==> config.mk <==
export PLATFORM = ihp-sg13g2
export DESIGN_NAME = mem_access_ctrl
export DESIGN_NICKNAME = d
export VERILOG_FILES = /design/src/rtl/mem_ctrl_pkg.sv /design/src/rtl/rr_arb2.sv /design/src/rtl/mem_access_ctrl.sv
export SDC_FILE = /design/constraint.sdc
export NUM_CORES = 1
export LEC_CHECK = 0
export ABC_CLOCK_PERIOD_IN_PS = 800
export BUFFER_PORTS_ARGS = -buffer_cell sg13g2_buf_4
export CORE_AREA = 35 35 98 101
export DETAILED_ROUTE_END_ITERATION = 12
export DIE_AREA = 0 0 133 136
export SLEW_MARGIN = 20
export SYNTH_ARGS = -nofsm -noshare
export SYNTH_HDL_FRONTEND = slang
export SYNTH_HIERARCHICAL = 1
export SYNTH_SLANG_ARGS = --single-unit
==> constraint.sdc <==
create_clock -name clk -period 0.8 [get_ports clk]
set_input_delay 0.04 -clock clk [delete_from_list [all_inputs] [get_ports clk]]
set_output_delay 0.04 -clock clk [all_outputs]
set_load 0.01 [all_outputs]
==> src/rtl/mem_ctrl_pkg.sv <==
// Shared definitions for the MAR/MDR memory access sequencer:
// state encoding, requester identities and the default timeout.
package mem_ctrl_pkg;

    typedef enum logic [3:0] {
        ST_IDLE     = 4'd0,
        ST_LD_MAR   = 4'd1,
        ST_RD_WAIT  = 4'd2,
        ST_RD_LATCH = 4'd3,
        ST_RD_OUT   = 4'd4,
        ST_LD_MDR   = 4'd5,
        ST_WR_WAIT  = 4'd6,
        ST_WR_DONE  = 4'd7,
        ST_ABORT    = 4'd8
    } state_e;

    localparam logic OWNER_FETCH = 1'b0;
    localparam logic OWNER_DATA  = 1'b1;

    localparam int DEFAULT_TIMEOUT_CYCLES = 15;

endpackage

==> src/rtl/rr_arb2.sv <==
// Two-way round-robin arbiter: picks fetch or data when grant_en is high
// and remembers the owner; the pointer favours whoever was not granted last.
module rr_arb2
    import mem_ctrl_pkg::*;
(
    input  logic clk,
    input  logic clear,
    input  logic req_fetch,
    input  logic req_data,
    input  logic grant_en,
    output logic owner,
    output logic ptr
);

    logic owner_q, owner_d;
    logic ptr_q, ptr_d;

    // The pointer holds the owner value that wins a tie.
    always_comb begin
        owner_d = owner_q;
        ptr_d   = ptr_q;
        if (grant_en && (req_fetch || req_data)) begin
            if (req_fetch && req_data) begin
                owner_d = ptr_q;
            end else if (req_data) begin
                owner_d = OWNER_DATA;
            end else begin
                owner_d = OWNER_FETCH;
            end
            ptr_d = ~owner_d;
        end
    end

    always_ff @(posedge clk or negedge clear) begin
        if (!clear) begin
            owner_q <= OWNER_FETCH;
            ptr_q   <= OWNER_FETCH;
        end else begin
            owner_q <= owner_d;
            ptr_q   <= ptr_d;
        end
    end

    assign owner = owner_q;
    assign ptr   = ptr_q;

endmodule

==> src/rtl/mem_access_ctrl.sv <==
// Memory access sequencer: arbitrates fetch/data requests and steps the
// MAR/MDR/memory strobes through read or write sequences with a wait timeout.
module mem_access_ctrl
    import mem_ctrl_pkg::*;
#(
    parameter int TIMEOUT_CYCLES = DEFAULT_TIMEOUT_CYCLES,
    parameter int CNT_W          = 8
) (
    input  logic clk,
    input  logic clear,
    input  logic fetch_req,
    input  logic data_req,
    input  logic data_we,
    input  logic mem_ready,
    output logic grant_data,
    output logic busy,
    output logic MARin,
    output logic MDRin,
    output logic select,
    output logic MDRout,
    output logic mem_read,
    output logic mem_write,
    output logic fetch_done,
    output logic data_done,
    output logic err
);

    localparam logic [CNT_W-1:0] TIMEOUT_VAL = CNT_W'(TIMEOUT_CYCLES);
    localparam logic [CNT_W-1:0] CNT_MAX     = {CNT_W{1'b1}};

    state_e           state_q, state_d;
    logic             we_q, we_d;
    logic [CNT_W-1:0] cnt_q, cnt_d;
    logic             grant_en;
    logic             owner;
    logic             ptr;
    logic             data_wins;
    logic             wait_expired;

    assign grant_en = (state_q == ST_IDLE) && (fetch_req || data_req);

    rr_arb2 u_arb (
        .clk       (clk),
        .clear     (clear),
        .req_fetch (fetch_req),
        .req_data  (data_req),
        .grant_en  (grant_en),
        .owner     (owner),
        .ptr       (ptr)
    );

    // data_we is only meaningful when this grant goes to the data requester.
    assign data_wins = data_req && (!fetch_req || (ptr == OWNER_DATA));

    always_comb begin
        cnt_d = '0;
        if (state_q == ST_RD_WAIT || state_q == ST_WR_WAIT) begin
            cnt_d = (cnt_q == CNT_MAX) ? cnt_q : cnt_q + CNT_W'(1);
        end
    end

    assign wait_expired = (cnt_d == TIMEOUT_VAL);

    always_comb begin
        state_d = state_q;
        we_d    = we_q;
        case (state_q)
            ST_IDLE: begin
                if (grant_en) begin
                    state_d = ST_LD_MAR;
                    we_d    = data_wins && data_we;
                end
            end
            ST_LD_MAR:   state_d = we_q ? ST_LD_MDR : ST_RD_WAIT;
            ST_RD_WAIT: begin
                if (mem_ready) begin
                    state_d = ST_RD_LATCH;
                end else if (wait_expired) begin
                    state_d = ST_ABORT;
                end
            end
            ST_RD_LATCH: state_d = ST_RD_OUT;
            ST_RD_OUT:   state_d = ST_IDLE;
            ST_LD_MDR:   state_d = ST_WR_WAIT;
            ST_WR_WAIT: begin
                if (mem_ready) begin
                    state_d = ST_WR_DONE;
                end else if (wait_expired) begin
                    state_d = ST_ABORT;
                end
            end
            ST_WR_DONE:  state_d = ST_IDLE;
            ST_ABORT:    state_d = ST_IDLE;
            default:     state_d = ST_IDLE;
        endcase
    end

    always_ff @(posedge clk or negedge clear) begin
        if (!clear) begin
            state_q <= ST_IDLE;
            we_q    <= 1'b0;
            cnt_q   <= '0;
        end else begin
            state_q <= state_d;
            we_q    <= we_d;
            cnt_q   <= cnt_d;
        end
    end

    // Outputs depend only on registered state, so clear silences them at once.
    always_comb begin
        logic done;
        busy       = (state_q != ST_IDLE);
        grant_data = busy && (owner == OWNER_DATA);
        MARin      = (state_q == ST_LD_MAR);
        MDRin      = (state_q == ST_RD_LATCH) || (state_q == ST_LD_MDR);
        select     = (state_q == ST_RD_LATCH);
        MDRout     = (state_q == ST_RD_OUT);
        mem_read   = (state_q == ST_RD_WAIT) || (state_q == ST_RD_LATCH);
        mem_write  = (state_q == ST_WR_WAIT);
        err        = (state_q == ST_ABORT);
        done       = (state_q == ST_RD_OUT) || (state_q == ST_WR_DONE) ||
                     (state_q == ST_ABORT);
        fetch_done = done && (owner == OWNER_FETCH);
        data_done  = done && (owner == OWNER_DATA);
    end

endmodule

==> out/metrics.yaml, run 1 <==
global_routing:
  grt.metal4_usage_pct: 0
  metal2_usage_pct: 8.01
  grt_pass1_vias: 887
  grt.overflow.total: 0
  track_usage_pct: 2.84
  antenna_found_initial: 0
  grt_pass1_wl_mm: 5.66
  grt_max_degree: 9
  busiest_layer: "Metal2"
  use_metal3_pct: 3.87
worst_setup_path:
  reg2reg_slack_ps: -120
  critPathLaunchType: "flop"
  slowest_stage: "dfrbpq_2"
  critical_path_arrival_ps: 900
  required_ps: 760
  rr_worst_depth: 6
  crit_path_max_fanout: 4
  critPathKind: "reg -> out"
  worstPathCellList: "buf_8 -> nor4_2 -> nor2_2 -> nor2b_1 -> buf_4"
  crit_path_end_kind: "primary output"
  slowest_delay_ps: 210
  r2r-start: "state_q[0]"
  worstReg2RegEnd: "state_q[1]"
floorplan:
  core_um2: 3800
  row_count: 16
  io_pins: 17
  floorplan.die_area_um2: 18100
  num_tap_cells: 0
  die_h_um: 136
  die_w_um: 133
  start_util_pct: 38.7
sta:
  hold_ws_ps: 39.8
  slew_viol_final: 0
  fin_crit_ps: 944
  skew_ps: 10.6
  relSlewSlack_pct: 93.1
  tns_ps: -2440
  fin_crit_sh_pct: 118
  tightestPinTransition_ps: 172
  fanout_violations: 0
  rsz0062_at_grt: "true"
  hold_viol_final: 0
  finalWorstSetupSlack_ps: -144
  fmax_ghz: 1.06
  finalSetupViolCount: 26
power_and_ir_drop:
  power_density_nw_per_um2: 1400
  p_total_mw: 3.30
  power_leakage_nw: 109
  ir_drop_v: 0.0138
routing:
  routedWlPerCell_um: 23.5
  drt-pass1-iter-count: 4
  drtIter0Drc: 41
  routed_via_density: 5.35
  wirelength_mm: 3.67
  route.antenna.remaining_nets: 0
  drc: 0
  vias: 835
placed_design:
  dp_hpwl_mm: 2.51
  placed_cells: 130
  io_buffers: 16
  preCtsSetupSlack_ps: -56.9
  gp_congestion: 0.486
  place_area_um2: 1870
cts:
  ctsHoldBuffers: 0
  numCtsBuffers: 5
  cts_tree: "built"
  clock_latency_ps: 180
  htree_levels: 2
  cts.sinks: 15
  clk_path_buf_depth: 2
  path_clk_slew_ps: 50
  cts-root-buf: "buf_2"
synthesis:
  ys_seq_area_share_pct: 49.9
  muxShareOfSynthArea_pct: 1.23
  synthSimpleGateAreaFrac_pct: 33.5
  avgSynthCellArea_um2: 16.3
  synth_cell_types: 25
  syn_inst: 90
  ys_warn_count: 4
  synth-xor-area-share_pct: 2.96
  synth-compound-area-share_pct: 8.50
  synth-seq-cells: 15
  synth_nets: 96
  synth_comb_area_leader: "simple AND/OR/NAND/NOR gates"
  synth_area_um2: 1470
hold_path:
  min_from: "data_we"
  hold_class: "in -> reg"
  whs_endpoint: "we_q"
  hold_depth: 3
finish:
  num_antenna_cells: 0
  drive_above_1_share_pct: 48.1
  final_area_um2: 2350
  stdcell_count: 156
  post-route-util_pct: 61.9
  nets: 161
  syn_to_final_growth_pct: 59.9
outcome:
  status: "finished with violations"
  violations: "setup timing"
job:
  maxCapViolations: 0
[how the worst max path moves through the flow]
| stage | from | end | slack, ps |
|---|---|---|---|
| detailed placement | cnt_q[0] | state_q[2] | -60 |
| global route | state_q[3] | data_done | -220 |
| CTS | state_q[3] | data_done | -120 |
| floorplan | state_q[2] | u_arb/ptr | -40 |
| finish | state_q[0] | data_done | -140 |
| global placement | cnt_q[0] | state_q[2] | -70 |
[worst max-delay path, delay by kind of cell, from the launching register on]
kind,cells,cell delay [ps]
flops,1,210
simple gates,3,340
buf+inv,2,180
[area by class of cell]
class	instances	area [µm²]
Multi-Input combinational cell	68	798
Fill cell	204	1450
Inverter	6	39.9
Timing Repair Buffer	59	702
Clock buffer	7	59.9
Clock inverter	1	5.44
Sequential cell	15	748
[flip-flops by register name (all words and copies together) (netlist names)]
name,cells
we_q,1
u_arb/owner,1
u_arb/ptr,1
cnt_q,8
state_q,4
[power by group]
group	switching [mW]	internal, mW	total (mW)
Combinational	0.649	0.957	1.61
Sequential	0.105	1.27	1.37
Clock	0.168	0.155	0.323
[layer usage]
metal   wire [µm]  vias up
Metal1          -      455
Metal3       1350        4
Metal5          0        -
Metal2       2300      376
Metal4         13        0
[cell families after synthesis]
group           Yosys count
compound gates           13
buf+inv                   7
simple gates             51
xor+xnor                  3
flops                    15
mux                       1
[synth_stat cells (all sizes together)]
cell type	instances	area share, %
a21o	1	0.86
a21oi	5	3.1
a22oi	2	1.5
and2	6	3.7
and3	2	1.7
and4	3	3.0
buf	1	1.6
dfrbpq	15	50
inv	6	2.2
mux2	1	1.2
nand2	7	3.7
nand2b	3	1.8
nand3	6	3.7
nand4	2	1.5
nor2	8	3.9
nor2b	6	3.9
nor3	5	3.6
nor4	3	3.0
o21ai	5	3.1
xnor2	1	0.99
xor2	2	2.0
[placed cells by master (no fill, tap or decap), drive strengths merged]
cell and count:
a21oi 5, buf 66, a22oi 2, o21ai 5
nand3 6, nor4 3, nand2b 3, inv 7
and2 6, dfrbpq 15, and4 3, and3 2
nor2b 6, nand2 7, a21o 1, nand4 2
xnor2 1, nor2 8, nor3 5, xor2 2
mux2 1
[repair_timing]
action	CTS	global route
gates resized for setup	45	10
endpoints found under the setup margin	26	26
pin swaps	24	6
setup buffers	15	5
Power figures use the tool's default switching activity.
==> run 2, diff against run 1 <==
- SKIP_CTS_REPAIR_TIMING: not set -> 1
==> out/metrics.yaml, run 2 (synthesized netlist as in run 1, its figures left out) <==
outcome:
  status: "finished with violations"
  violations: "setup timing"
placed_design:
  gp_congestion: 0.486  # unchanged
  place_area_um2: 1870  # unchanged
  io_buffers: 16  # unchanged
  placed_cells: 130  # unchanged
  dp_hpwl_mm: 2.51  # unchanged
  preCtsSetupSlack_ps: -56.9  # unchanged
worst_setup_path:
  critPathLaunchType: "flop"
  crit_path_end_kind: "primary output"
  critical_path_arrival_ps: 920  # +20 ps
  rr_worst_depth: 6  # unchanged
  reg2reg_slack_ps: -80  # +40 ps
  r2r-start: "state_q[1]"
  required_ps: 760  # about the same
  worstReg2RegEnd: "u_arb/ptr"
  slowest_delay_ps: 210  # about the same
  path_buf_inv: 2  # unchanged
  crit_path_max_fanout: 3  # -1
  slowest_stage: "dfrbpq_2"
  critical-path-top-delay-family: "simple AND/OR/NAND/NOR gates"
  critPathKind: "reg -> out"
  worstPathCellList: "buf_1 -> nand2b_1 -> nor3_2 -> nor2_2 -> nor2b_1 -> buf_4"
  cp-startpoint: "state_q[3]"
global_routing:
  grt_pass1_wl_mm: 4.92  # -13%
  grt.metal4_usage_pct: 0  # unchanged
  use_metal3_pct: 3.85  # -0.020 points
  metal2_usage_pct: 6.26  # -1.7 points
  antenna_found_initial: 0  # unchanged
  grt.overflow.total: 0  # unchanged
  grt_pass1_vias: 824  # -7.1%
  track_usage_pct: 2.46  # -0.39 points
  busiest_layer: "Metal2"
  grt_max_degree: 9  # unchanged
finish:
  drive_above_1_share_pct: 43.2  # -4.9 points
  regMostFlops: "cnt_q"
  post-route-util_pct: 56.4  # -5.4 points
  nets: 151  # -6.2%
  stdcell_count: 146  # -6.4%
  final_common_cell: "buf_1"
  top_regs: "cnt_q (8), state_q (4)"
  final_area_um2: 2150  # -8.8%
  largest_reg_flops: 8  # unchanged
  num_antenna_cells: 0  # unchanged
  final_cell_mix: "buf_1 (24), buf_4 (16), buf_2 (13)"
  syn_to_final_growth_pct: 45.9
sta:
  tightestPinTransition_ps: 159  # -12.9 ps
  fanout_violations: 0  # unchanged
  fmax_ghz: 1.05  # -1.2%
  finalSetupViolCount: 21  # -19%
  skew_ps: 11.1  # +0.543 ps
  slew_viol_final: 0  # unchanged
  rsz0062_at_grt: "true"
  tns_ps: -1320  # +1120 ps
  finalWorstSetupSlack_ps: -156  # -11.7 ps
  hold_viol_final: 0  # unchanged
  fin_crit_sh_pct: 120  # +1.5 points
  relSlewSlack_pct: 93.7  # +0.52 points
  hold_ws_ps: 40.3  # +0.533 ps
  fin_crit_ps: 956  # +11.7 ps
floorplan:
  die_h_um: 136  # unchanged
  num_tap_cells: 0  # unchanged
  row_count: 16  # unchanged
  core_um2: 3800  # unchanged
  io_pins: 17  # unchanged
  floorplan.die_area_um2: 18100  # unchanged
  start_util_pct: 38.7  # unchanged
  die_w_um: 133  # unchanged
power_and_ir_drop:
  p_total_mw: 2.88  # -13%
  power_density_nw_per_um2: 1340  # -4.3%
  power_leakage_nw: 117  # +7.7%
  ir_drop_v: 0.00973  # -29%
routing:
  vias: 797  # -4.6%
  routedWlPerCell_um: 22.8  # -3.1%
  drc: 0  # unchanged
  routed_via_density: 5.46  # +2.0%
  route.antenna.remaining_nets: 0  # unchanged
  wirelength_mm: 3.33  # -9.3%
  drtIter0Drc: 36  # -12%
  drt-pass1-iter-count: 4  # unchanged
job:
  maxCapViolations: 0  # unchanged
hold_path:
  hold_class: "in -> reg"
  min_from: "data_we"
  whs_endpoint: "we_q"
  hold_depth: 3  # unchanged
cts:
  cts.sinks: 15  # unchanged
  cts-root-buf: "buf_2"
  cts_tree: "built"
  numCtsBuffers: 5  # unchanged
  htree_levels: 2  # unchanged
  path_clk_slew_ps: 60  # about the same
  clock_latency_ps: 180  # about the same
  clk_path_buf_depth: 2  # unchanged
[run 2: worst max-delay path by stage]
stage          cells past startpoint          to
4_1_cts                            5  fetch_done
6_report                           6   data_done
3_3_place_gp                       4  state_q[2]
2_1_floorplan                      5   u_arb/ptr
3_5_place_dp                       4  state_q[2]
5_1_grt                            6   data_done
[run 2: layout make-up]
class	count	area, µm²
Inverter	6	38.1
Timing Repair Buffer	49	535
Sequential cell	15	746
Clock inverter	1	5.44
Fill cell	221	1660
Multi-Input combinational cell	68	762
Clock buffer	7	59.9
[run 2: per-layer routing]
metal / up-vias / routed length, µm
Metal1: 434 / -
Metal2: 351 / 1920
Metal5: - / 0
Metal3: 12 / 1370
Metal4: 0 / 37
[run 2: report_power, final]
group          switching (mW)  internal, mW
Sequential             0.0939          1.27
Combinational           0.538         0.662
Clock                   0.170         0.155
Total                   0.802          2.08
[run 2: worst register-to-register path: cells and delay by family (launching register included)]
family / cells / stage delay [ps]
DFF: 1 / 200
muxes: 1 / 90
AOI/OAI and AO/OA: 1 / 100
buffers and inverters: 2 / 130
and+or+nand+nor: 2 / 240
==> run 3, diff against run 2 <==
- ABC_AREA: not set -> 1
==> out/metrics.yaml, run 3 <==
placed_design:
  place_area_um2: 2140  # +15%
  placed_cells: 173  # +33%
  io_buffers: 16  # unchanged
  dp_hpwl_mm: 2.96  # +18%
  gp_congestion: 0.461  # -5.1%
floorplan:
  floorplan.die_area_um2: 18100  # unchanged
  core_um2: 3800  # unchanged
  die_h_um: 136  # unchanged
  start_util_pct: 42.5  # +3.8 points
  io_pins: 17  # unchanged
  die_w_um: 133  # unchanged
  num_tap_cells: 0  # unchanged
  row_count: 16  # unchanged
synthesis:
  ys_seq_area_share_pct: 45.5  # -4.5 points
  ys_top_cells_by_count: "inv_1 (20), nand2_1 (19), dfrbpq_1 (15)"
  synthTopCellsByArea: "dfrbpq_1 (45%), nand2_1 (8.5%), inv_1 (6.7%), nand2_2 (5.4%), nor2_1 (5.4%)"
  avgSynthCellArea_um2: 13.7  # -16%
  synth_area_um2: 1620  # +9.9%
  synth-seq-cells: 15  # unchanged
  synth-main-ff-cell: "dfrbpq_1"
  synth_cell_types: 20  # -20%
  ys_warn_count: 4  # unchanged
  synth.most_common_cell: "inv_1"
  yosysTopAreaCellShare_pct: 45.5  # -4.5 points
  synth_nets: 124  # +29%
  syn_inst: 118  # +31%
  synth_top_area_cell: "dfrbpq_1"
global_routing:
  track_usage_pct: 2.72  # +0.26 points
  antenna_found_initial: 0  # unchanged
  grt_pass1_vias: 953  # +16%
  grt.overflow.total: 0  # unchanged
  grt_max_degree: 8  # -1
  grt_pass1_wl_mm: 5.48  # +11%
cts:
  cts.sinks: 15  # unchanged
  numCtsBuffers: 5  # unchanged
  path_clk_slew_ps: 60  # about the same
  clock_latency_ps: 180  # about the same
  cts_tree: "built"
  htree_levels: 2  # unchanged
  clk_path_buf_depth: 2  # unchanged
  cts-root-buf: "buf_2"
finish:
  drive_above_1_share_pct: 36.0  # -7.1 points
  syn_to_final_growth_pct: 46.6
  regMostFlops: "cnt_q"
  largest_reg_flops: 8  # unchanged
  stdcell_count: 186  # +27%
  top_regs: "cnt_q (8), state_q (4)"
  num_antenna_cells: 0  # unchanged
  final_common_cell: "buf_1"
  final_cell_mix: "buf_1 (38), inv_1 (19), nand2_1 (16)"
  nets: 191  # +26%
  final_area_um2: 2370  # +10%
sta:
  relSlewSlack_pct: 93.3  # -0.33 points
  hold_viol_final: 0  # unchanged
  fin_crit_ps: 1170  # +217 ps
  fmax_ghz: 0.852  # -19%
  skew_ps: 10.2  # -0.879 ps
  slew_viol_final: 0  # unchanged
  fanout_violations: 0  # unchanged
  finalWorstSetupSlack_ps: -374  # -217 ps
  rsz0062_at_grt: "true"
  tightestPinTransition_ps: 167  # +8.22 ps
  fin_crit_sh_pct: 147  # +27 points
  finalSetupViolCount: 26  # +24%
routing:
  route.antenna.remaining_nets: 0  # unchanged
  wirelength_mm: 4.02  # +21%
  routed_via_density: 5.45  # -0.23%
  vias: 1013  # +27%
  drc: 0  # unchanged
  drtIter0Drc: 70  # +94%
  routedWlPerCell_um: 21.6  # -5.2%
  drt-pass1-iter-count: 4  # unchanged
worst_setup_path:
  critPathKind: "reg -> reg"
  crit_path_end_kind: "flop"
  critical_path_arrival_ps: 1240  # +320 ps
  critPathLaunchType: "flop"
  required_ps: 860  # +100 ps
  crit_path_max_fanout: 3  # unchanged
power_and_ir_drop:
  pwr-share-seq_pct: 44.7  # -2.4 points
  power_density_nw_per_um2: 1270  # -5.6%
  power_leakage_nw: 105  # -9.9%
  power.share.clock_pct: 11.1  # -0.2 points
  switching_share_pct: 31.4  # +3.6 points
  internal-power_mw: 2.06  # -0.98%
  ir_drop_v: 0.0311  # +220%
  pwr-share-comb_pct: 44.1  # +2.5 points
  power_switching_mw: 0.943  # +18%
outcome:
  status: "finished with violations"
  violations: "setup timing"
hold_path:
  hold_class: "in -> reg"
job:
  maxCapViolations: 0  # unchanged
[run 3: cell types whose count changed in the layout (fill, tap and decap cells not counted), moves of 3 or more]
| cell | change |
|---|---|
| o21ai_1 | -3 |
| inv_1 | +15 |
| a21oi_2 | +3 |
| nand2_2 | +7 |
| and2_1 | -4 |
| nor2_2 | +7 |
| buf_1 | +14 |
| nand2_1 | +13 |
| dfrbpq_2 | -4 |
| dfrbpq_1 | +4 |
[run 3: worst paths after layout]
check | start | endpoint | slack, ps | cells after the start
worst max-delay path | cnt_q[1] | state_q[2] | -370 | 10
worst min-delay path | data_we | we_q | 20 | 3
worst max register to register | cnt_q[1] | state_q[2] | -370 | 10
worst min register to register | u_arb/ptr | u_arb/ptr | 330 | 2
max in group asynchronous | clear | state_q[3] | 540 | 2
min in group asynchronous | clear | u_arb/ptr | 40 | 1
[run 3: layout make-up]
type | count | area, µm²
multi-input combinational | 82 | 840
sequential | 15 | 738
timing repair buffer | 61 | 613
inverter | 20 | 112
clock inverter | 1 | 5.44
fill | 205 | 1430
clock buffer | 7 | 59.9
[run 3: power by group through the flow]
stage,logic [mW],clock network (mW),registers (mW)
detailed placement,1.14,0,1.34
global route,1.45,0.372,1.36
floorplan,0.554,0,1.35
finish,1.33,0.335,1.34
global placement,1.13,0,1.34
CTS,1.16,0.341,1.33
[run 3: critical path, cell delays in order (launching register included)]
cell and delay [ps]:
dfrbpq_1 200, nand3_1 130, nor3_2 120, buf_1 120, nand4_1 120, nand2_2 80
nand2_1 80, nor2_2 60, nand2_2 50, nand2_1 40, nand2_1 40
[run 3: logic make-up (layout without fill, tap and decap cells)]
family	Yosys count	in the layout	synth area share (%)
AO/OA/AOI/OAI	12	12	7.18
XOR/XNOR	4	4	3.59
AND/OR/NAND/NOR	66	66	36.1
buffers and inverters	21	89	7.63
flip-flops	15	15	45.5
[run 3: through the flow]
step / hold slack [ps] / utilization, % / TNS, ps / worst slack (ps) / total power [mW]
after detailed placement: 223 / 56.4 / -2170 / -313 / 2.49
after CTS: 19.8 / 58.1 / -4430 / -375 / 2.82
after global routing: 17.0 / 62.3 / -6420 / -492 / 3.17
after floorplan: 137 / - / -1190 / -270 / 1.90
after global placement: 218 / 56.4 / -1560 / -268 / 2.47
final: 22.9 / 62.3 / -4390 / -374 / 3.01
[run 3: per-layer routing]
layer	vias to the layer above	global-route usage, %	routed length, µm
Metal2	447	6.87	2270
Metal5	-	0	0
Metal3	48	4.30	1470
Metal1	518	-	-
Metal4	0	0	271
